### src/rtl/snoop_dispatch.sv
`default_nettype none
// ============================================================================
// Module   : snoop_dispatch
// Purpose  : Round-robin dispatcher that shares one packet snooper among N
//            packetfilter cores. For each packet it picks a core with a free
//            snooper-side buffer, claims it, grants the snooper and relays
//            the snooper's completion back to that core.
// Ports    : clk, rst_n          - clock, asynchronous active-low reset
//            rdy_for_A[N]        - core has a free snooper-side buffer
//            rdy_for_A_ack[N]    - one-hot, one-cycle buffer claim
//            A_done[N]           - one-hot done, held until A_done_ack
//            A_done_ack[N]       - core accepts the done indication
//            sn_req / sn_gnt     - snooper request / access grant (levels)
//            sn_core[SEL_W]      - index of the claimed core
//            sn_done             - one-cycle snooper completion pulse
//            pkt_cnt[32]         - completed dispatches, wraps
// Revision : 1.0 - initial release
// ============================================================================
module snoop_dispatch #(
  parameter int N     = 4,
  parameter int SEL_W = 2
) (
  input  logic             clk,
  input  logic             rst_n,
  input  logic [N-1:0]     rdy_for_A,
  output logic [N-1:0]     rdy_for_A_ack,
  output logic [N-1:0]     A_done,
  input  logic [N-1:0]     A_done_ack,
  input  logic             sn_req,
  output logic             sn_gnt,
  output logic [SEL_W-1:0] sn_core,
  input  logic             sn_done,
  output logic [31:0]      pkt_cnt
);

  localparam logic [1:0] c_IDLE  = 2'd0;
  localparam logic [1:0] c_CLAIM = 2'd1;
  localparam logic [1:0] c_GRANT = 2'd2;
  localparam logic [1:0] c_DONE  = 2'd3;

  localparam logic [N-1:0]     c_ONE  = {{(N-1){1'b0}}, 1'b1};
  localparam logic [SEL_W-1:0] c_LAST = SEL_W'(N - 1);
  localparam logic [SEL_W:0]   c_NUM  = (SEL_W + 1)'(N);

  logic [1:0]       r_state;
  logic [1:0]       w_state_nxt;
  logic [SEL_W-1:0] r_sel;
  logic [SEL_W-1:0] w_sel_nxt;
  logic [SEL_W-1:0] r_rr_ptr;
  logic [SEL_W-1:0] w_scan_sel;
  logic             w_scan_hit;
  logic [SEL_W:0]   w_idx;
  logic             w_pkt_fin;
  logic [N-1:0]     w_ack_nxt;
  logic [N-1:0]     w_done_nxt;
  logic             w_gnt_nxt;

  // Round-robin scan: first ready core at or after rr_ptr, modulo N.
  // The index is one bit wider so rr_ptr+k cannot overflow before the wrap.
  always_comb begin
    w_scan_sel = '0;
    w_scan_hit = 1'b0;
    w_idx      = '0;
    for (int k = 0; k < N; k++) begin
      w_idx = {1'b0, r_rr_ptr} + (SEL_W + 1)'(k);
      if (w_idx >= c_NUM) begin
        w_idx = w_idx - c_NUM;
      end
      if (!w_scan_hit && rdy_for_A[w_idx[SEL_W-1:0]]) begin
        w_scan_hit = 1'b1;
        w_scan_sel = w_idx[SEL_W-1:0];
      end
    end
  end

  // The packet completes when the chosen core (and only that core) acks.
  assign w_pkt_fin = (r_state == c_DONE) && A_done_ack[r_sel];

  // State register
  always_ff @(posedge clk or negedge rst_n) begin
    if (!rst_n) begin
      r_state  <= c_IDLE;
      r_sel    <= '0;
      r_rr_ptr <= '0;
    end else begin
      r_state <= w_state_nxt;
      r_sel   <= w_sel_nxt;
      if (w_pkt_fin) begin
        r_rr_ptr <= (r_sel == c_LAST) ? '0 : r_sel + 1'b1;
      end
    end
  end

  // Next-state logic; sel is frozen once chosen so later rdy_for_A changes
  // cannot move the claim to another core.
  always_comb begin
    w_state_nxt = r_state;
    w_sel_nxt   = r_sel;
    case (r_state)
      c_IDLE: begin
        if (sn_req && w_scan_hit) begin
          w_state_nxt = c_CLAIM;
          w_sel_nxt   = w_scan_sel;
        end
      end
      c_CLAIM: w_state_nxt = c_GRANT;
      c_GRANT: begin
        if (sn_done) begin
          w_state_nxt = c_DONE;
        end
      end
      c_DONE: begin
        if (w_pkt_fin) begin
          w_state_nxt = c_IDLE;
        end
      end
      default: w_state_nxt = c_IDLE;
    endcase
  end

  // Output logic, decoded from the next state so that every output can be
  // registered and still line up with the state it belongs to.
  always_comb begin
    w_ack_nxt  = '0;
    w_done_nxt = '0;
    w_gnt_nxt  = 1'b0;
    case (w_state_nxt)
      c_CLAIM: w_ack_nxt  = c_ONE << w_sel_nxt;
      c_GRANT: w_gnt_nxt  = 1'b1;
      c_DONE:  w_done_nxt = c_ONE << w_sel_nxt;
      default: ;
    endcase
  end

  always_ff @(posedge clk or negedge rst_n) begin
    if (!rst_n) begin
      rdy_for_A_ack <= '0;
      A_done        <= '0;
      sn_gnt        <= 1'b0;
      sn_core       <= '0;
      pkt_cnt       <= '0;
    end else begin
      rdy_for_A_ack <= w_ack_nxt;
      A_done        <= w_done_nxt;
      sn_gnt        <= w_gnt_nxt;
      sn_core       <= w_sel_nxt;
      if (w_pkt_fin) begin
        pkt_cnt <= pkt_cnt + 32'd1;
      end
    end
  end

endmodule
`default_nettype wire
### config.mk
export PLATFORM = ihp-sg13g2
export DESIGN_NAME = snoop_dispatch
export DESIGN_NICKNAME = d
export VERILOG_FILES = /design/src/rtl/snoop_dispatch.sv
export SDC_FILE = /design/constraint.sdc
export NUM_CORES = 1
export LEC_CHECK = 0
export BUFFER_PORTS_ARGS = -buffer_cell sg13g2_buf_2
export CORE_ASPECT_RATIO = 0.75
export CORE_MARGIN = 20
export CORE_UTILIZATION = 48
export DETAILED_ROUTE_END_ITERATION = 10
export HOLD_SLACK_MARGIN = 0.1
export PLACE_DENSITY = 0.81
export SLEW_MARGIN = 20
export SYNTH_ARGS = -nofsm -noshare
export SYNTH_HDL_FRONTEND = slang
export SYNTH_SLANG_ARGS = --single-unit
export TNS_END_PERCENT = 10
### constraint.sdc
create_clock -name clk -period 1.4 [get_ports clk]
set_clock_uncertainty 0.15 [all_clocks]
set_input_delay 0.28 -clock clk [delete_from_list [all_inputs] [get_ports clk]]
set_output_delay 0.28 -clock clk [all_outputs]
set_load 0.02 [all_outputs]
### ihp-sg13g2_excerpts/config.mk
# Excerpt of ihp-sg13g2/config.mk
# A value set with ?= is a default, which the design's own settings replace.
export DONT_USE_CELLS += \
sg13g2_lgcp_1 \
sg13g2_sighold \
sg13g2_slgcp_1 \
sg13g2_dfrbp_2
export CORE_MARGIN ?= 17.5
export PLACE_DENSITY ?= 0.65
export MIN_ROUTING_LAYER    ?= Metal2
export MAX_ROUTING_LAYER    ?= Metal5
### ihp-sg13g2_excerpts/tech.lef
# Excerpt of ihp-sg13g2/lef/sg13g2_tech.lef
LAYER Metal1
  TYPE ROUTING ;
  DIRECTION HORIZONTAL ;
  PITCH 0.42 ;
  WIDTH 0.16 ;
END Metal1
LAYER Metal2
  TYPE ROUTING ;
  DIRECTION VERTICAL ;
  PITCH 0.48 ;
  WIDTH 0.20 ;
END Metal2
LAYER Metal3
  TYPE ROUTING ;
  DIRECTION HORIZONTAL ;
  PITCH 0.42 ;
  WIDTH 0.20 ;
END Metal3
LAYER Metal4
  TYPE ROUTING ;
  DIRECTION VERTICAL ;
  PITCH 0.48 ;
  WIDTH 0.20 ;
END Metal4
LAYER Metal5
  TYPE ROUTING ;
  DIRECTION HORIZONTAL ;
  PITCH 0.42 ;
  WIDTH 0.20 ;
END Metal5
# Excerpt of ihp-sg13g2/lef/sg13g2_stdcell.lef
SITE CoreSite
  CLASS CORE ;
  SIZE 0.48 BY 3.78 ;
END CoreSite
### ihp-sg13g2_excerpts/setRC.tcl
# Excerpt of ihp-sg13g2/setRC.tcl
# Resistance in kohm and capacitance in pF, per um of wire. Final timing uses extracted values instead.
set_layer_rc -layer Metal2 -resistance 2.53519E-03 -capacitance 1.69121E-04
set_layer_rc -layer Metal3 -resistance 1.54329E-03 -capacitance 1.82832E-04
set_layer_rc -layer Metal4 -resistance 6.31424E-04 -capacitance 1.66454E-04
set_layer_rc -layer Metal5 -resistance 6.84051E-04 -capacitance 8.57431E-05
set_wire_rc -signal -resistance 2.07259E-03 -capacitance 1.73072E-04
set_wire_rc -clock -resistance 2.48603E-03 -capacitance 1.44812E-04
### ihp-sg13g2_excerpts/cells.lib
/* An excerpt, not the whole library; the values are those that the flow read. Cells: for some kinds
   of gate, the type with the most total area after synthesis of the first run. It also covers part
   of the worst setup path after synthesis of the first run. Delay tables are given for some arcs of
   that path, cut to the rows and columns near its slews and loads. Of an arc's conditions, only
   those that set its delay on the path are kept. Other cells, attributes and tables are omitted. */
/* ihp-sg13g2/lib/sg13g2_stdcell_typ_1p20V_25C.lib */
library (sg13g2_stdcell_typ_1p20V_25C) {
  delay_model : table_lookup;
  capacitive_load_unit (1,pf);
  leakage_power_unit : "1pW";
  time_unit : "1ns";
  voltage_unit : "1V";
  nom_temperature : 25;
  nom_voltage : 1.2;
  operating_conditions (sg13g2_stdcell_typ_1p20V_25C) {
    process : 1;
    temperature : 25;
    voltage : 1.2;
  }
  lu_table_template (TIMING_DELAY_7x7ds1) {
    variable_1 : input_net_transition;
    variable_2 : total_output_net_capacitance;
  }
  cell (sg13g2_and4_1) {
    area : 14.5152;
    pin (X) {
      direction : "output";
      function : "(A*B*C*D)";
      max_capacitance : 0.3;
      timing () {
        related_pin : "B";
        timing_sense : positive_unate;
        timing_type : combinational;
        cell_rise (TIMING_DELAY_7x7ds1) {
          index_1 ("0.0186, 0.0966");
          index_2 ("0.001, 0.0234");
          values ( \
            "0.127583, 0.210797", \
            "0.157046, 0.240545" \
          );
        }
      }
    }
    pin (A) {
      direction : "input";
      capacitance : 0.00236977;
    }
    pin (B) {
      direction : "input";
      capacitance : 0.00249579;
    }
    pin (C) {
      direction : "input";
      capacitance : 0.00249119;
    }
    pin (D) {
      direction : "input";
      capacitance : 0.00249915;
    }
  }
  cell (sg13g2_buf_4) {
    area : 14.5152;
    pin (X) {
      direction : "output";
      function : "A";
      max_capacitance : 1.2;
      timing () {
        related_pin : "A";
        timing_sense : positive_unate;
        timing_type : combinational;
        cell_fall (TIMING_DELAY_7x7ds1) {
          index_1 ("0.0186, 0.0966");
          index_2 ("0.001, 0.0936, 0.156");
          values ( \
            "0.0624446, 0.126646, 0.162059", \
            "0.0998451, 0.165055, 0.200625" \
          );
        }
      }
    }
    pin (A) {
      direction : "input";
      capacitance : 0.00370215;
    }
  }
  cell (sg13g2_dfrbpq_1) {
    area : 48.9888;
    cell_leakage_power : 510.516;
    pin (Q) {
      direction : "output";
      function : "IQ";
      max_capacitance : 0.3;
      timing () {
        related_pin : "CLK";
        timing_sense : non_unate;
        timing_type : rising_edge;
        cell_rise (TIMING_DELAY_7x7ds1) {
          index_1 ("0.0186, 0.0966");
          index_2 ("0.039, 0.0648, 0.108");
          values ( \
            "0.264872, 0.336742, 0.456284", \
            "0.303134, 0.374646, 0.494267" \
          );
        }
      }
    }
    pin (CLK) {
      direction : "input";
      capacitance : 0.00276968;
    }
    pin (D) {
      direction : "input";
      capacitance : 0.00141962;
    }
    pin (RESET_B) {
      direction : "input";
      capacitance : 0.00508666;
    }
    ff (IQ,IQN) {
      clear : "RESET_B'";
      clocked_on : "CLK";
      next_state : "D";
    }
  }
  cell (sg13g2_mux4_1) {
    area : 38.1024;
    pin (X) {
      direction : "output";
      function : "(A0*(!S0*!S1))+(A1*(S0*!S1))+(A2*(!S0*S1))+(A3*(S0*S1))";
      max_capacitance : 0.3;
      timing () {
        related_pin : "S0";
        timing_sense : positive_unate;
        timing_type : combinational;
        when : "(!A2 * A3 * S1)";
        cell_rise (TIMING_DELAY_7x7ds1) {
          index_1 ("0.174, 0.3294");
          index_2 ("0.001, 0.0234, 0.039");
          values ( \
            "0.187564, 0.270084, 0.315357", \
            "0.230923, 0.317411, 0.362997" \
          );
        }
      }
    }
    pin (A0) {
      direction : "input";
      capacitance : 0.0027824;
    }
    pin (A1) {
      direction : "input";
      capacitance : 0.00275974;
    }
    pin (A2) {
      direction : "input";
      capacitance : 0.00278105;
    }
    pin (A3) {
      direction : "input";
      capacitance : 0.00284281;
    }
    pin (S0) {
      direction : "input";
      capacitance : 0.00824878;
    }
    pin (S1) {
      direction : "input";
      capacitance : 0.00501805;
    }
  }
  cell (sg13g2_nand4_1) {
    area : 10.8864;
    pin (Y) {
      direction : "output";
      function : "!(A*B*C*D)";
      max_capacitance : 0.3;
      timing () {
        related_pin : "B";
        timing_sense : negative_unate;
        timing_type : combinational;
        cell_fall (TIMING_DELAY_7x7ds1) {
          index_1 ("0.0186, 0.0966");
          index_2 ("0.001, 0.0234, 0.039");
          values ( \
            "0.0712232, 0.249198, 0.371532", \
            "0.0971045, 0.281225, 0.404159" \
          );
        }
      }
    }
    pin (A) {
      direction : "input";
      capacitance : 0.00287103;
    }
    pin (B) {
      direction : "input";
      capacitance : 0.00301034;
    }
    pin (C) {
      direction : "input";
      capacitance : 0.00302907;
    }
    pin (D) {
      direction : "input";
      capacitance : 0.00299934;
    }
  }
  cell (sg13g2_nor3_1) {
    area : 9.072;
    cell_leakage_power : 95.0841;
    pin (Y) {
      direction : "output";
      function : "!(A+B+C)";
      max_capacitance : 0.3;
    }
    pin (A) {
      direction : "input";
      capacitance : 0.00301098;
    }
    pin (B) {
      direction : "input";
      capacitance : 0.00302226;
    }
    pin (C) {
      direction : "input";
      capacitance : 0.00289876;
    }
  }
  cell (sg13g2_nor4_1) {
    area : 10.8864;
    pin (Y) {
      direction : "output";
      function : "!(A+B+C+D)";
      max_capacitance : 0.3;
      timing () {
        related_pin : "D";
        timing_sense : negative_unate;
        timing_type : combinational;
        cell_rise (TIMING_DELAY_7x7ds1) {
          index_1 ("0.0186, 0.0966");
          index_2 ("0.001, 0.0234, 0.039");
          values ( \
            "0.0712824, 0.340684, 0.524092", \
            "0.0957404, 0.36616, 0.550425" \
          );
        }
      }
    }
    pin (A) {
      direction : "input";
      capacitance : 0.00298675;
    }
    pin (B) {
      direction : "input";
      capacitance : 0.003003;
    }
    pin (C) {
      direction : "input";
      capacitance : 0.00297233;
    }
    pin (D) {
      direction : "input";
      capacitance : 0.00283259;
    }
  }
  cell (sg13g2_xnor2_1) {
    area : 14.5152;
    cell_leakage_power : 194.767;
    pin (Y) {
      direction : "output";
      function : "!(A^B)";
      max_capacitance : 0.3;
    }
    pin (A) {
      direction : "input";
      capacitance : 0.00562179;
    }
    pin (B) {
      direction : "input";
      capacitance : 0.00508831;
    }
  }
  cell (sg13g2_xor2_1) {
    area : 14.5152;
    pin (X) {
      direction : "output";
      function : "(A^B)";
      max_capacitance : 0.3;
      timing () {
        related_pin : "B";
        timing_sense : positive_unate;
        timing_type : combinational;
        when : "!A";
        cell_rise (TIMING_DELAY_7x7ds1) {
          index_1 ("0.0966, 0.174");
          index_2 ("0.001, 0.0234, 0.039");
          values ( \
            "0.106176, 0.236836, 0.326459", \
            "0.127468, 0.258204, 0.347816" \
          );
        }
      }
    }
    pin (A) {
      direction : "input";
      capacitance : 0.00574527;
    }
    pin (B) {
      direction : "input";
      capacitance : 0.00513561;
    }
  }
}
# Yosys cells after proc, flatten, opt, wreduce, memory -nomap -nowiden
# Index checks and enable logic that the tools add are counted.
[classes]
shifts = 1
n_mux = 32
n_bitwise = 0
n_mul = 0
reduce_logical = 9
n_div = 0
n_addsub = 9
order_cmp = 9
eq_ne = 7
[op_table]
columns = ["operator", "n"]
rows = [
  ["$add A32 B1 Y32 const B", 1],
  ["$mux W2", 14],
  ["$lt A2 B3 Y1 const B", 5],
  ["$bmux W1 S2", 5],
  ["$eq A2 B2 Y1 const B", 5],
  ["$mux W1", 10],
  ["$ge A3 B3 Y1 const B", 3],
  ["$mux W4", 2],
  ["$pmux W2 S4", 1],
  ["$sub A2 B1 Y2 const B", 4],
  ["$add A2 B2 Y3 const B", 2],
  ["$logic_and A1 B1 Y1", 5],
  ["$eq A2 B1 Y1 const B", 2],
  ["$shl A1 B2 Y4 const A", 1],
  ["$add A2 B1 Y3 const B", 1],
  ["$ge A2 B3 Y1 const B", 1],
  ["$logic_not A1 Y1", 3],
  ["$add A2 B1 Y2 const B", 1],
  ["$logic_not A2 Y1", 1],
]
[totals]
rom_bits = 0
input_bits = 12
ramBits = 0
ff_bits = 47
latchBits = 0
mem_count = 0

# Logic depth before layout (Yosys ltp)
# Gate-level depths: netlist of the first run.
[logic_depth]
ltp_word = 19
depth_mapped = 7

# Least setup slack after synthesis of the first run
# No wires, ideal clock.
[synth_path]
kind = "register -> register"
startpoint = "reg sn_core[0] (netlist name)"
endpoint = "reg pkt_cnt[30]"
t_arrival_ps = 1246
required_time_ps = 1125
path_slack_ps = -121
path_buffers = 2
path_stages_with_launch = 8
setup_ps = 125
path_cell_list = "dfrbpq_1 > mux4_1 > and4_1 > buf_8 > nand4_1 > buf_4 > nor4_1 > xor2_1"
[synth_rtl]
columns = ["element", "line", "source"]
rows = [
  ["end signal: assignment", "148", "pkt_cnt <= pkt_cnt + 32'd1;"],
  ["end: declaration", "33", "output logic [31:0] pkt_cnt"],
]

# The excerpt's cells in the synthesized netlist of the first run
[synth_cells_by_type]
columns = ["cell_type", "n", "total_area_um2"]
rows = [
  ["dfrbpq_1", 47, 2302.5],
  ["xnor2_1", 19, 275.8],
  ["xor2_1", 14, 203.2],
  ["nor3_1", 16, 145.2],
  ["nand4_1", 7, 76.2],
  ["mux4_1", 1, 38.1],
  ["nor4_1", 2, 21.8],
  ["and4_1", 1, 14.5],
  ["buf_4", 1, 14.5],
  ["types not in the excerpt (20)", 86, 762.0],
  ["all cells", 194, 3853.7],
]

# Slew, load and delay along the worst setup path after synthesis of the first run
# No wires, ideal clock.
[synth_path_start]
kind = "register -> register"
launch_clk_at_ns = 0.0000
[synth_arcs]
columns = ["cell_type", "arc", "edges", "input_transition_ns", "fanout", "load_pF", "arc_delay_ns", "t_out_ns"]
rows = [
  ["dfrbpq_1", "CLK -> Q", "rise -> rise", 0.0000, 6, 0.0445, 0.2712, 0.2712],
  ["mux4_1", "S0 -> X", "rise -> rise", 0.1878, 5, 0.0143, 0.2408, 0.5119],
  ["and4_1", "B -> X", "rise -> rise", 0.0805, 1, 0.0087, 0.1797, 0.6916],
  ["buf_8", "A -> X", "rise -> rise", 0.0622, 8, 0.0262, 0.0869, 0.7785],
  ["nand4_1", "B -> Y", "rise -> fall", 0.0285, 1, 0.0036, 0.0948, 0.8733],
  ["buf_4", "A -> X", "fall -> fall", 0.0964, 9, 0.0276, 0.1184, 0.9918],
  ["nor4_1", "D -> Y", "fall -> rise", 0.0379, 1, 0.0052, 0.1281, 1.1199],
  ["xor2_1", "B -> X", "rise -> rise", 0.1612, 1, 0.0014, 0.1263, 1.2462],
]
[synth_capture]
t_arrival_ns = 1.2462
required_time_ns = 1.1250
path_slack_ns = -0.1213

==> results by stage, run 1 <==
STA:
- Measured against its own limit, the worst slew margin works out to 0.8333.
- The number of pins exceeding their max-slew limit in the final report was 0.
- The minimum hold slack is around 120 ps.
- The final cycle utilization of the critical path is 0.9933.
- After routing, the total negative slack on setup checks comes to 0 ps.
- Setup repair after global routing could not meet its margin everywhere.
- The number of max-fanout violations in the final report came to 0.
- At the pin with the least slew margin, the transition time is about 420 ps.
- The number of hold violations in the final report came to 0.
- The final worst-path setup slack is around 9.4 ps.
- The time the final worst path needs with I/O delays and setup is roughly 1400 ps.
- Based on the critical path, the design can be clocked at up to about 700 MHz.
- The total of endpoints with negative setup slack in the final report is 0.

Detailed routing:
- The DRC violations left is 0.
- The wire length per cell is ~24 um.
- The antenna violation net count after detailed routing is 0.
- Before antenna repair, the detailed router went through 4 iterations.
- The via density per instance is 5.439.
- The routed layout has between 1,500 and 2,000 vias.
- The detailed router's first-iteration violation count is 70.
- The final wirelength is approximately 7.2 mm.

Clock tree:
- The clock insertion delay at the later pin of the skew report is about 230 ps.
- The number of sinks handled by clock tree synthesis is between 40 and 50.
- The number of H-tree levels is 3.
- After clock tree synthesis, the clock-pin slew on the worst setup and hold paths is about 50 ps.
- The total clock buffers created by CTS is 9.
- The clock root buffer is sg13g2_buf_4.
- The maximum clock insertion buffer count is 2.
- TritonCTS built the clock tree.

Logic synthesis:
- The top-area cell type share of the netlist area is 0.5975.
- Of the synthesized area, sequential elements account for 0.5975.
- The most common cell in the synthesized netlist is sg13g2_dfrbpq_1.
- By area the synthesized netlist is led by sg13g2_dfrbpq_1 (60%), sg13g2_xnor2_1 (7.2%), sg13g2_xor2_1 (5.3%).
- The number of nets in the synthesized netlist is 206.
- The leading area contributor after synthesis is sg13g2_dfrbpq_1.
- Among all flip-flop cells after synthesis, the most frequent one is sg13g2_dfrbpq_1.
- The count of distinct cell types in the synthesized netlist is 29.
- A synthesized cell averages 19.86 um^2.
- The summed instance area of the synthesized netlist is slightly below 4000 um^2.
- The commonest cells after synthesis are sg13g2_dfrbpq_1 (47), sg13g2_xnor2_1 (19), sg13g2_nand2_1 (16), sg13g2_nor3_1 (16).
- The number of warning messages in the yosys log is 1.
- The cell count after synthesis is 194.
- The count of state elements after synthesis is 47.

Cells and area:
- For this run, the number of standard cells in the final layout without fillers is between 300 and 400.
- The area growth from synthesis to layout is 27.59%.
- Of the cells placed in the final design, the portion with a size suffix greater than 1 is 0.2871.
- The final core utilization is 0.6634.
- The layout net count is 310.
- With fillers left out, the area of the finished cells amounts to 4917 um^2.
- The number of diodes is 0.

Place:
- The number of I/O port buffers is between 50 and 60.
- The instance count after placement with tap cells included is 284.
- Detailed placement ended at an HPWL of approximately 5.7 mm.
- Prior to clock tree synthesis, the placed netlist has a worst setup slack of -107.2 ps.
- The standard cell area after detailed placement is 4629 um^2.
- At the end of routability-driven placement, the weighted congestion stood at 0.5176.

Global routing:
- The number of antenna violations at the first check in global routing is 0.
- The wire length of the first global-routing pass is approximately 11 mm.
- The total grt overflow is 0.
- Entering global routing, the biggest net connects 9 pins.
- The total routing usage reported by global routing is 0.06050.
- The number of global-route vias before repair is about 1,800.

Floorplanning:
- The well-tap cell count is 0.
- During I/O placement, the number of pins put on the boundary was 55.
- The die outline area is approximately 17,000 um^2.
- From left edge to right edge, the die measures ~140 um.
- The core region is roughly 7400 um^2.
- The floorplan has 19 rows.
- The die is approximately 120 um tall.
- The starting utilization of the core area is 0.5200.

Power and ir drop:
- The areal power density over the cells is slightly below 700 nW/um^2.
- Overall power consumption after layout is estimated at 3.389 mW.
- The worst-case IR drop observed on VDD is between 6 and 7 mV.
- The reported leakage power is ~190 nW.

Worst setup path:
- The critical path's slowest cell is sg13g2_mux4_1.
- Data on the critical path is required at its endpoint by between 1000 and 1500 ps.
- Walking the worst path, the cells encountered are mux4_1 > and4_1 > buf_1 > and2_1 > nand3_1 > xnor2_1.
- The category of the most critical setup path is reg -> reg.
- In this design, the stage delay of the slowest critical-path cell is between 200 and 250 ps.
- The worst setup path is launched from a register.
- In this run the worst path has a maximum fanout of 6.
- The worst setup path is captured at a register.
- The worst endpoint data arrival time is 1360 ps.

Flow run:
- The number of maximum-capacitance constraint violations is 0.

Status:
- The run finished with clean final reports.

Min path:
- The type of the tightest min-delay check is in -> async.
what timing repair did:
item,CTS,global route
setup buffers,1,1
gates cloned,0,0
setup endpoints to repair,9,19
hold buffers,1,0
gates resized for setup,2,10
endpoints found under the hold margin,1,0
pin swaps,2,8
flip-flops by register name (all words and copies together), names as in the netlist:
signal / flops
rdy_for_A_ack: 4
pkt_cnt: 32
sn_gnt: 1
A_done: 4
r_rr_ptr: 2
r_state: 2
sn_core: 2
placed cells by master (no fill, tap or decap), types with 4 or more instances in the layout:
cell and count:
sg13g2_buf_2 61, sg13g2_dfrbpq_1 46, sg13g2_buf_1 38, sg13g2_xnor2_1 19
sg13g2_nand2_1 16, sg13g2_inv_1 15, sg13g2_xor2_1 14, sg13g2_nand3_1 11
sg13g2_buf_4 11, sg13g2_nor2_1 10, sg13g2_nor3_2 10, sg13g2_nand4_1 7
sg13g2_nor3_1 6, sg13g2_nand2b_1 5, sg13g2_and2_1 5, sg13g2_o21ai_1 4
report_power, final:
group	switching, mW	internal [mW]
registers	0.0908	2.06
logic	0.366	0.286
clock network	0.300	0.287
total	0.756	2.63
cell families after synthesis:
kind of cell / after synthesis / share of synthesized area
and+or+nand+nor: 83 / 0.1968
xor gates and xnor gates: 33 / 0.1243
muxes: 3 / 0.01930
DFF: 47 / 0.5975
buffers and inverters: 17 / 0.03202
AOI/OAI and AO/OA: 11 / 0.03012
final timing paths:
check	from	end	slack, ps	cells past startpoint
min in group clk	pkt_cnt[31]$_DFFE_PN0P_	pkt_cnt[31]$_DFFE_PN0P_	130	1
setup reg to reg	sn_core[0]$_DFF_PN0_	pkt_cnt[14]$_DFFE_PN0P_	9	6
max in group asynchronous	rst_n	A_done[2]$_DFF_PN0_	650	3
hold reg to reg	pkt_cnt[31]$_DFFE_PN0P_	pkt_cnt[31]$_DFFE_PN0P_	130	1
hold / removal	rst_n	pkt_cnt[22]$_DFFE_PN0P_	120	1
setup / recovery	sn_core[0]$_DFF_PN0_	pkt_cnt[14]$_DFFE_PN0P_	9	6
layer usage:
layer	vias to the layer above	routed length, um	global-route usage
Metal5	-	0	0
Metal4	0	66	0
Metal3	16	3133	0.09966
Metal2	721	3967	0.1469
Metal1	911	-	-
area by class of cell:
| class | count | area [um^2] |
|---|---|---|
| inverter | 14 | 76.20 |
| sequential | 47 | 2304 |
| clock inverter | 1 | 5.443 |
| multi-input combinational | 130 | 1526 |
| clock buffer | 15 | 174.2 |
| timing repair buffer | 96 | 831.0 |
| fill | 341 | 2495 |
critical path: cells and delay by family, from the launching register on:
kind,cells,cell delay (ps)
XOR/XNOR,1,110
buffers and inverters,1,150
flip-flops,1,200
multiplexers,1,210
AND/OR/NAND/NOR,3,450
(Power assumes the default switching activity.)
==> run 2: changes to the inputs <==
--- a/config.mk
+++ b/config.mk
@@ -12,6 +12,7 @@
 export DETAILED_ROUTE_END_ITERATION = 10
 export HOLD_SLACK_MARGIN = 0.1
 export PLACE_DENSITY = 0.81
+export RECOVER_POWER = 50
 export SLEW_MARGIN = 20
 export SYNTH_ARGS = -nofsm -noshare
 export SYNTH_HDL_FRONTEND = slang
==> run 2 against run 1 <==
  * Clock power barely moved
  * Critical path type unchanged
  * Combinational power down 2%
  * Sequential power hardly changed
  * Register-to-register slack barely moved
  * Global-route usage unchanged
  * Via count about the same
  * Power fell by 0.52%
  * Setup slack better by 0.70 ps
==> results by stage, run 2 (synthesis results as in run 1) <==
Status:
- The flow ran to the end, and the final reports show no timing, DRC or antenna violations.

Place:
- The sum of net half-perimeters after detailed placement is 5.681 mm (unchanged).
- The number of I/O port buffers is 54 (unchanged).
- The weighted congestion at the end of routability-driven global placement is 0.5176 (unchanged).
- The standard cell area after detailed placement was 4629 um^2 (unchanged).
- The instance count after placement with tap cells included is 284 (unchanged).

Worst setup path:
- STA classifies the critical path endpoint as a register.
- The critical path is of the reg -> reg type.
- The worst endpoint data arrival time is 1360 ps (about the same).
- The worst setup path is launched from a register.
- The required time at the endpoint of the critical path is 1370 ps (about the same).
- The peak fanout along the critical path is 6 (unchanged).

Flow run:
- The number of maximum-capacitance constraint violations was 0 (unchanged).

Clock tree:
- The number of H-tree levels is 3 (unchanged).
- The total clock buffers created by CTS was 9 (unchanged).
- The clock slew seen by the registers of the worst setup and hold paths is 50 ps (about the same).
- The number of sinks handled by clock tree synthesis is 47 (unchanged).
- TritonCTS built the clock tree.
- The maximum clock insertion buffer count is 2 (unchanged).
- The clock root buffer is sg13g2_buf_4.
- The clock insertion delay at the later pin of the skew report is 230 ps (about the same).

Detailed routing:
- The number of detailed-routing iterations run before antenna repair is 4 (unchanged).
- The via density per instance is 5.436 (about the same).
- The detailed router's first-iteration violation count came to 74 (+5.7%).
- The DRC violations left came to 0 (unchanged).
- The final wirelength is 7.143 mm (-0.32%).
- The antenna violation net count after detailed routing is 0 (unchanged).
- The number of vias in the routed layout was 1,647 (-0.061%).
- The wire length per cell is 23.57 um (-0.32%).

Floorplanning:
- The floorplan die width came to 143.5 um (unchanged).
- The starting utilization of the core area is 0.5200 (unchanged).
- The total core area is 7412 um^2 (unchanged).
- The height of the die was 117.6 um (unchanged).
- The site row count is 19 (unchanged).
- The well-tap cell count is 0 (unchanged).
- The I/O pin total is 55 (unchanged).
- The die outline area is 16,870 um^2 (unchanged).

Cells and area:
- The number of diodes is 0 (unchanged).
- The final core utilization is 0.6592 (-0.004162).
- The final cell count without fillers is 303 (unchanged).
- The fraction of final layout cells sized beyond drive strength 1 is 0.2310 (-0.05611).
- The flip-flop count of the largest register, all copies and words added is 32 (unchanged).
- The layout net count was 310 (unchanged).
- The fill cell instance count of the final layout is 351 (+2.9%).
- More flip-flops sit in one register than any other, and that register is pkt_cnt.
- The relative area change from synthesis to final layout is 26.79%.
- Leaving out fill and tap cells, the most frequent cell in the layout is sg13g2_buf_1.
- The largest registers in the layout are pkt_cnt x32, A_done x4, rdy_for_A_ack x4.
- In the layout the commonest cells are sg13g2_buf_1 (55), sg13g2_dfrbpq_1 (46), sg13g2_buf_2 (44), sg13g2_xnor2_1 (19), sg13g2_nand2_1 (16).
- The cell area after layout is 4886 um^2 (-0.63%).

STA:
- The relative slew slack is 0.8321 (-0.001241).
- The number of max-fanout violations in the final report came to 0 (unchanged).
- The fmax came to 719.5 MHz (about the same).
- The minimum hold slack is 127.7 ps (+3.034 ps).
- Setup repair after global routing could not meet its margin everywhere.
- The total of endpoints with negative setup slack in the final report is 0 (unchanged).
- The number of hold violations in the final report is 0 (unchanged).
- The final cycle utilization of the critical path is 0.9928 (about the same).
- The number of pins exceeding their max-slew limit in the final report is 0 (unchanged).
- The time the final worst path needs with I/O delays and setup came to 1390 ps (-0.7036 ps).
- The slew at the pin closest to its max-slew limit came to 421.0 ps (+3.112 ps).

Min path:
- The type of the tightest min-delay check is reg -> reg.

Global routing:
- The number of antenna violations at the first check in global routing was 0 (unchanged).
- The wire length of the first global-routing pass was 11.22 mm (unchanged).
- The total grt overflow is 0 (unchanged).
- The total routing usage reported by global routing came to 0.06050 (unchanged).
- The pin count of the biggest net entering global routing is 9 (unchanged).
- The number of global-route vias before repair is 1,766 (unchanged).

Power and ir drop:
- The worst ir drop on vdd is 6.397 mV (-1.9%).
- The reported leakage power is 186.9 nW (-0.30%).
- The areal power density over the cells is 690.0 nW/um^2 (+0.11%).
==> run 2: through the flow <==
| step | power [mW] | worst slack, ps | TNS [ps] |
|---|---|---|---|
| 3_3_place_gp | 2.807 | -70.44 | -811.8 |
| 3_5_place_dp | 2.831 | -107.2 | -1316 |
| 5_1_grt | 3.525 | -85.66 | -903.3 |
| 6_report | 3.371 | 10.12 | 0 |
| 4_1_cts | 3.406 | 1.207 | 0 |
| 2_1_floorplan | 2.548 | -39.81 | -239.3 |
==> run 2: path summary, 6_finish.rpt <==
path | slack, ps | end | cells past startpoint | start
worst max-delay path | 10 | pkt_cnt[14]$_DFFE_PN0P_ | 6 | sn_core[0]$_DFF_PN0_
worst min-delay path | 130 | pkt_cnt[31]$_DFFE_PN0P_ | 1 | pkt_cnt[31]$_DFFE_PN0P_
worst max register to register | 10 | pkt_cnt[14]$_DFFE_PN0P_ | 6 | sn_core[0]$_DFF_PN0_
worst min register to register | 130 | pkt_cnt[31]$_DFFE_PN0P_ | 1 | pkt_cnt[31]$_DFFE_PN0P_
max in group asynchronous | 450 | A_done[2]$_DFF_PN0_ | 3 | rst_n
min in group asynchronous | 190 | pkt_cnt[22]$_DFFE_PN0P_ | 1 | rst_n
==> run 2: routing by layer <==
layer / share of wire / vias up / GRT usage / routed length (um)
Metal5: 0.0042 / - / 0 / 30
Metal4: 0.012 / 2 / 0 / 86
Metal3: 0.44 / 14 / 0.09966 / 3123
Metal2: 0.55 / 719 / 0.1469 / 3902
Metal1: - / 912 / - / -
==> run 2: final cells by class <==
cell class | instances | area, um^2 | share of cell area
Clock buffer | 15 | 174.2 | 0.03565
Clock inverter | 1 | 5.443 | 0.001114
Inverter | 14 | 76.20 | 0.01560
Multi-Input combinational cell | 130 | 1526 | 0.3123
Sequential cell | 47 | 2304 | 0.4716
Timing Repair Buffer | 96 | 800.2 | 0.1638
==> run 2: worst max-delay path, cell delays in order (launching register included) <==
cell	delay (ps)
sg13g2_dfrbpq_2	200
sg13g2_mux4_1	210
sg13g2_and4_1	190
sg13g2_buf_1	150
sg13g2_and2_1	140
sg13g2_nand3_1	120
sg13g2_xnor2_1	110
==> run 2: repair_timing <==
| item | CTS | global route |
|---|---|---|
| setup buffers | 1 | 1 |
| hold buffers | 1 | 0 |
| gates resized for setup | 2 | 10 |
| endpoints found under the setup margin | 9 | 19 |
| pin swaps | 2 | 8 |
| hold endpoints to repair | 1 | 0 |
==> run 2: power by group <==
group          internal (mW)  switching [mW]
Sequential              2.06          0.0906
Combinational          0.273           0.365
Clock                  0.286           0.296
Total                   2.62           0.752
==> run 3: changes to the inputs <==
--- a/config.mk
+++ b/config.mk
@@ -7,7 +7,6 @@
 export LEC_CHECK = 0
 export BUFFER_PORTS_ARGS = -buffer_cell sg13g2_buf_2
 export CORE_ASPECT_RATIO = 0.75
-export CORE_MARGIN = 20
 export CORE_UTILIZATION = 48
 export DETAILED_ROUTE_END_ITERATION = 10
 export HOLD_SLACK_MARGIN = 0.1
==> constraint.sdc (replaced) <==
create_clock -name clk -period 1.1 [get_ports clk]
set_clock_uncertainty 0.15 [all_clocks]
set_input_delay 0.22 -clock clk [delete_from_list [all_inputs] [get_ports clk]]
set_output_delay 0.22 -clock clk [all_outputs]
set_load 0.02 [all_outputs]
==> run 3 against run 2 <==
  * The flow now finishes with violations (negative setup slack)
  * Non-clock buffer count grew 42
  * Global-route usage grew 1.1 points
  * Core utilization grew 2.3 points
  * Die area shrank 7.6%
  * Routed wire length grew 8.5%
  * Critical path depth is the same
  * Combinational power grew 60%
  * Register-to-register slack lost 300 ps
  * Maximum frequency grew 0.32%
  * Via count grew 10%
  * Largest cell class unchanged
  * Largest power group unchanged
  * Highest routed layer is now Metal4
==> results by stage, run 3 (synthesis results as in run 1) <==
Detailed routing:
- The wire length per cell is 22.47 um (-4.7%).
- The detailed router's first-iteration violation count is 68 (-8.1%).
- The number of detailed-routing iterations run before antenna repair was 4 (unchanged).
- The via density per instance is 5.249 (-3.4%).
- The highest layer touched by signal routing is Metal4.
- The Metal4 routed wirelength came to 200 um (+130%).
- The number of vias in the routed layout was 1,811 (+10%).
- The final wirelength is 7.753 mm (+8.5%).
- The antenna violation net count after detailed routing is 0 (unchanged).
- The total Metal3 wirelength after detailed routing is 3.377 mm (+8.1%).
- The DRC violations left is 0 (unchanged).
- The wire length on Metal2 is 4.175 mm (+7.0%).

STA:
- The relative slew slack is 0.9094 (+0.07731).
- The time the final worst path needs with I/O delays and setup is 1385 ps (-4.422 ps).
- The number of pins exceeding their max-slew limit in the final report is 0 (unchanged).
- The final worst-path setup slack is -285.5 ps (-295.6 ps).
- The slew at the pin closest to its max-slew limit is 227.2 ps (-193.9 ps).
- The final cycle utilization of the critical path came to 1.260 (+0.2667).
- Setup repair after global routing could not meet its margin everywhere.
- The total of endpoints with negative setup slack in the final report is 74 (+74).
- The number of hold violations in the final report was 0 (unchanged).
- The number of max-fanout violations in the final report is 0 (unchanged).
- The fmax came to 721.8 MHz (+0.32%).

Place:
- The sum of net half-perimeters after detailed placement is 6.126 mm (+7.8%).
- The standard cell area after detailed placement was 4970 um^2 (+7.4%).
- The weighted congestion at the end of routability-driven global placement came to 0.4991 (-3.6%).
- The worst setup slack after placement is -348.1 ps (-240.9 ps).
- The instance count after placement with tap cells included came to 322 (+13%).
- The number of I/O port buffers is 54 (unchanged).

Status:
- The checks that failed: negative setup slack.
- The run finished, with violations left.

Floorplanning:
- The die outline area is 15,590 um^2 (-7.6%).
- The total core area came to 7802 um^2 (+5.3%).
- The height of the die is 112.6 um (-4.3%).
- The starting utilization of the core area is 0.4940 (-0.02600).
- The site row count is 20 (+1).
- The floorplan die width is 138.5 um (-3.5%).
- The I/O pin total came to 55 (unchanged).
- The well-tap cell count is 0 (unchanged).

Cells and area:
- The layout net count is 352 (+14%).
- The cell area after layout came to 5320 um^2 (+8.9%).
- The fraction of final layout cells sized beyond drive strength 1 came to 0.2667 (+0.03564).
- From synthesis to final layout, the design area changed by 38.04%.
- The flip-flop count of the largest register, all copies and words added is 32 (unchanged).
- The final cell count without fillers came to 345 (+14%).
- The number of diodes is 0 (unchanged).
- The library cells used most frequently in the layout, excluding fill and tap cells, are sg13g2_buf_1 (83), sg13g2_buf_2 (51), sg13g2_dfrbpq_1 (44), sg13g2_xnor2_1 (19).
- Counting flops per register, the top entry is pkt_cnt.
- The largest registers in the layout are pkt_cnt x32, A_done x4, rdy_for_A_ack x4.
- The leading cell type in the layout, fill and taps excluded is sg13g2_buf_1.
- The final core utilization was 0.6819 (+0.02262).

Power and ir drop:
- The areal power density over the cells came to 844.3 nW/um^2 (+22%).
- The power share of the clock group is 0.168 (-0.005).
- The reported leakage power came to 190.1 nW (+1.7%).
- The worst ir drop on vdd came to 9.784 mV (+53%).
- The switching fraction of total power is 0.2286 (+0.005625).
- The internal power of the cells came to 3.465 mW (+32%).
- The power consumption was 4.492 mW (+33%).
- The fraction of power consumed by combinational cells came to 0.227 (+0.038).
- The portion of total power attributed to sequential cells is 0.605 (-0.033).
- The switching power of the nets is 1.027 mW (+37%).

Clock tree:
- TritonCTS built the clock tree.
- The clock insertion delay at the later pin of the skew report is 240 ps (about the same).
- The maximum clock insertion buffer count is 2 (unchanged).
- The number of H-tree levels is 3 (unchanged).
- The total clock buffers created by CTS came to 9 (unchanged).
- The number of sinks handled by clock tree synthesis came to 47 (unchanged).
- The tree is rooted in a sg13g2_buf_4.
- The clock slew seen by the registers of the worst setup and hold paths is 50 ps (about the same).

Worst setup path:
- The required time at the endpoint of the critical path came to 1060 ps (-310 ps).
- The maximum single-stage delay on the critical path came to 220 ps (about the same).
- The peak fanout along the critical path is 8 (+2).
- The worst endpoint data arrival time is 1350 ps (about the same).
- The sort of element at the end of the critical path is a register.
- Broken down by cell family, the worst path's largest delay share belongs to simple AND/OR/NAND/NOR gates.
- The sum of buffers and inverters on the critical path was 1 (unchanged).
- The category of the most critical setup path is reg -> reg.
- STA classifies the critical path startpoint as a register.
- The startpoint identified for the worst register-to-register timing path is sn_core[0]$_DFF_PN0_.
- The count of cells along the worst register-to-register path is 6 (unchanged).
- On the critical path, the stage with the largest delay is an instance of sg13g2_mux4_1.
- The destination of the worst register-to-register timing path is pkt_cnt[18]$_DFFE_PN0P_.
- The reg2reg setup slack is -290 ps (-300 ps).
- The critical path goes through mux4_1 > and4_2 > nand3_1 > buf_8 > nor4_2 > xor2_1.

Global routing:
- The total routing usage reported by global routing is 0.07195 (+0.01145).
- The number of global-route vias before repair came to 1,882 (+6.6%).
- The total grt overflow was 0 (unchanged).
- The wire length of the first global-routing pass came to 12.06 mm (+7.5%).
- The pin count of the biggest net entering global routing is 9 (unchanged).
- The number of antenna violations at the first check in global routing came to 0 (unchanged).

Min path:
- The worst hold path terminates at sn_core[1]$_DFF_PN0_.
- The type of the tightest min-delay check is in -> reg.
- The startpoint of the worst hold path is sn_req.
- The number of instances on the worst hold path is 3 (+2).

Flow run:
- The number of maximum-capacitance constraint violations is 0 (unchanged).
[run 3: how the worst max path moves through the flow]
stage	from	to	slack (ps)	depth (start not counted)
finish	sn_core[0]$_DFF_PN0_	pkt_cnt[18]$_DFFE_PN0P_	-290	6
global route	sn_core[0]$_DFF_PN0_	pkt_cnt[19]$_DFFE_PN0P_	-350	6
CTS	sn_core[0]$_DFF_PN0_	pkt_cnt[28]$_DFFE_PN0P_	-260	7
detailed placement	A_done_ack[2]	pkt_cnt[19]$_DFFE_PN0P_	-350	7
global placement	A_done_ack[2]	pkt_cnt[28]$_DFFE_PN0P_	-320	8
floorplan	sn_core[0]$_DFF_PN0_	pkt_cnt[25]$_DFFE_PN0P_	-340	7
[run 3: area by class of cell]
type                       instances  area [um^2]
fill                             363         2482
sequential                        47         2308
multi-input combinational        130         1539
timing repair buffer             138         1216
clock buffer                      15        174.2
inverter                          14        78.02
clock inverter                     1        5.443
[run 3: per-layer routing]
metal | global-route usage | up-vias
Metal1 | - | 996
Metal2 | 0.1846 | 787
Metal3 | 0.1134 | 28
Metal4 | 0 | 0
Metal5 | 0 | -
[run 3: what timing repair did]
| item | CTS | global route |
|---|---|---|
| hold buffers | 2 | 0 |
| setup buffers | 2 | 3 |
| pin swaps | 7 | 4 |
| endpoints found under the hold margin | 6 | 0 |
| endpoints found under the setup margin | 42 | 52 |
| gates resized for setup | 14 | 21 |
[run 3: power groups by stage]
stage          Clock, mW  Sequential, mW  Combinational [mW]
2_1_floorplan          0            2.89               0.358
3_3_place_gp           0            2.73               0.950
3_5_place_dp           0            2.74               0.975
5_1_grt            0.842            2.73                1.11
4_1_cts            0.776            2.72                1.02
6_report           0.756            2.72                1.02
[run 3: worst register-to-register path, stage by stage (launching register included)]
cell and delay, ps:
sg13g2_dfrbpq_2 200, sg13g2_mux4_1 220, sg13g2_and4_2 190, sg13g2_nand3_1 150, sg13g2_buf_8 130, sg13g2_nor4_2 100, sg13g2_xor2_1 120
[run 3: through the flow]
step	hold slack, ps	setup TNS, ps
after floorplan	165.9	-6335
after global placement	120.4	-7990
after detailed placement	126.8	-8819
after CTS	113.4	-5380
after global routing	117.8	-12190
final	136.7	-8528
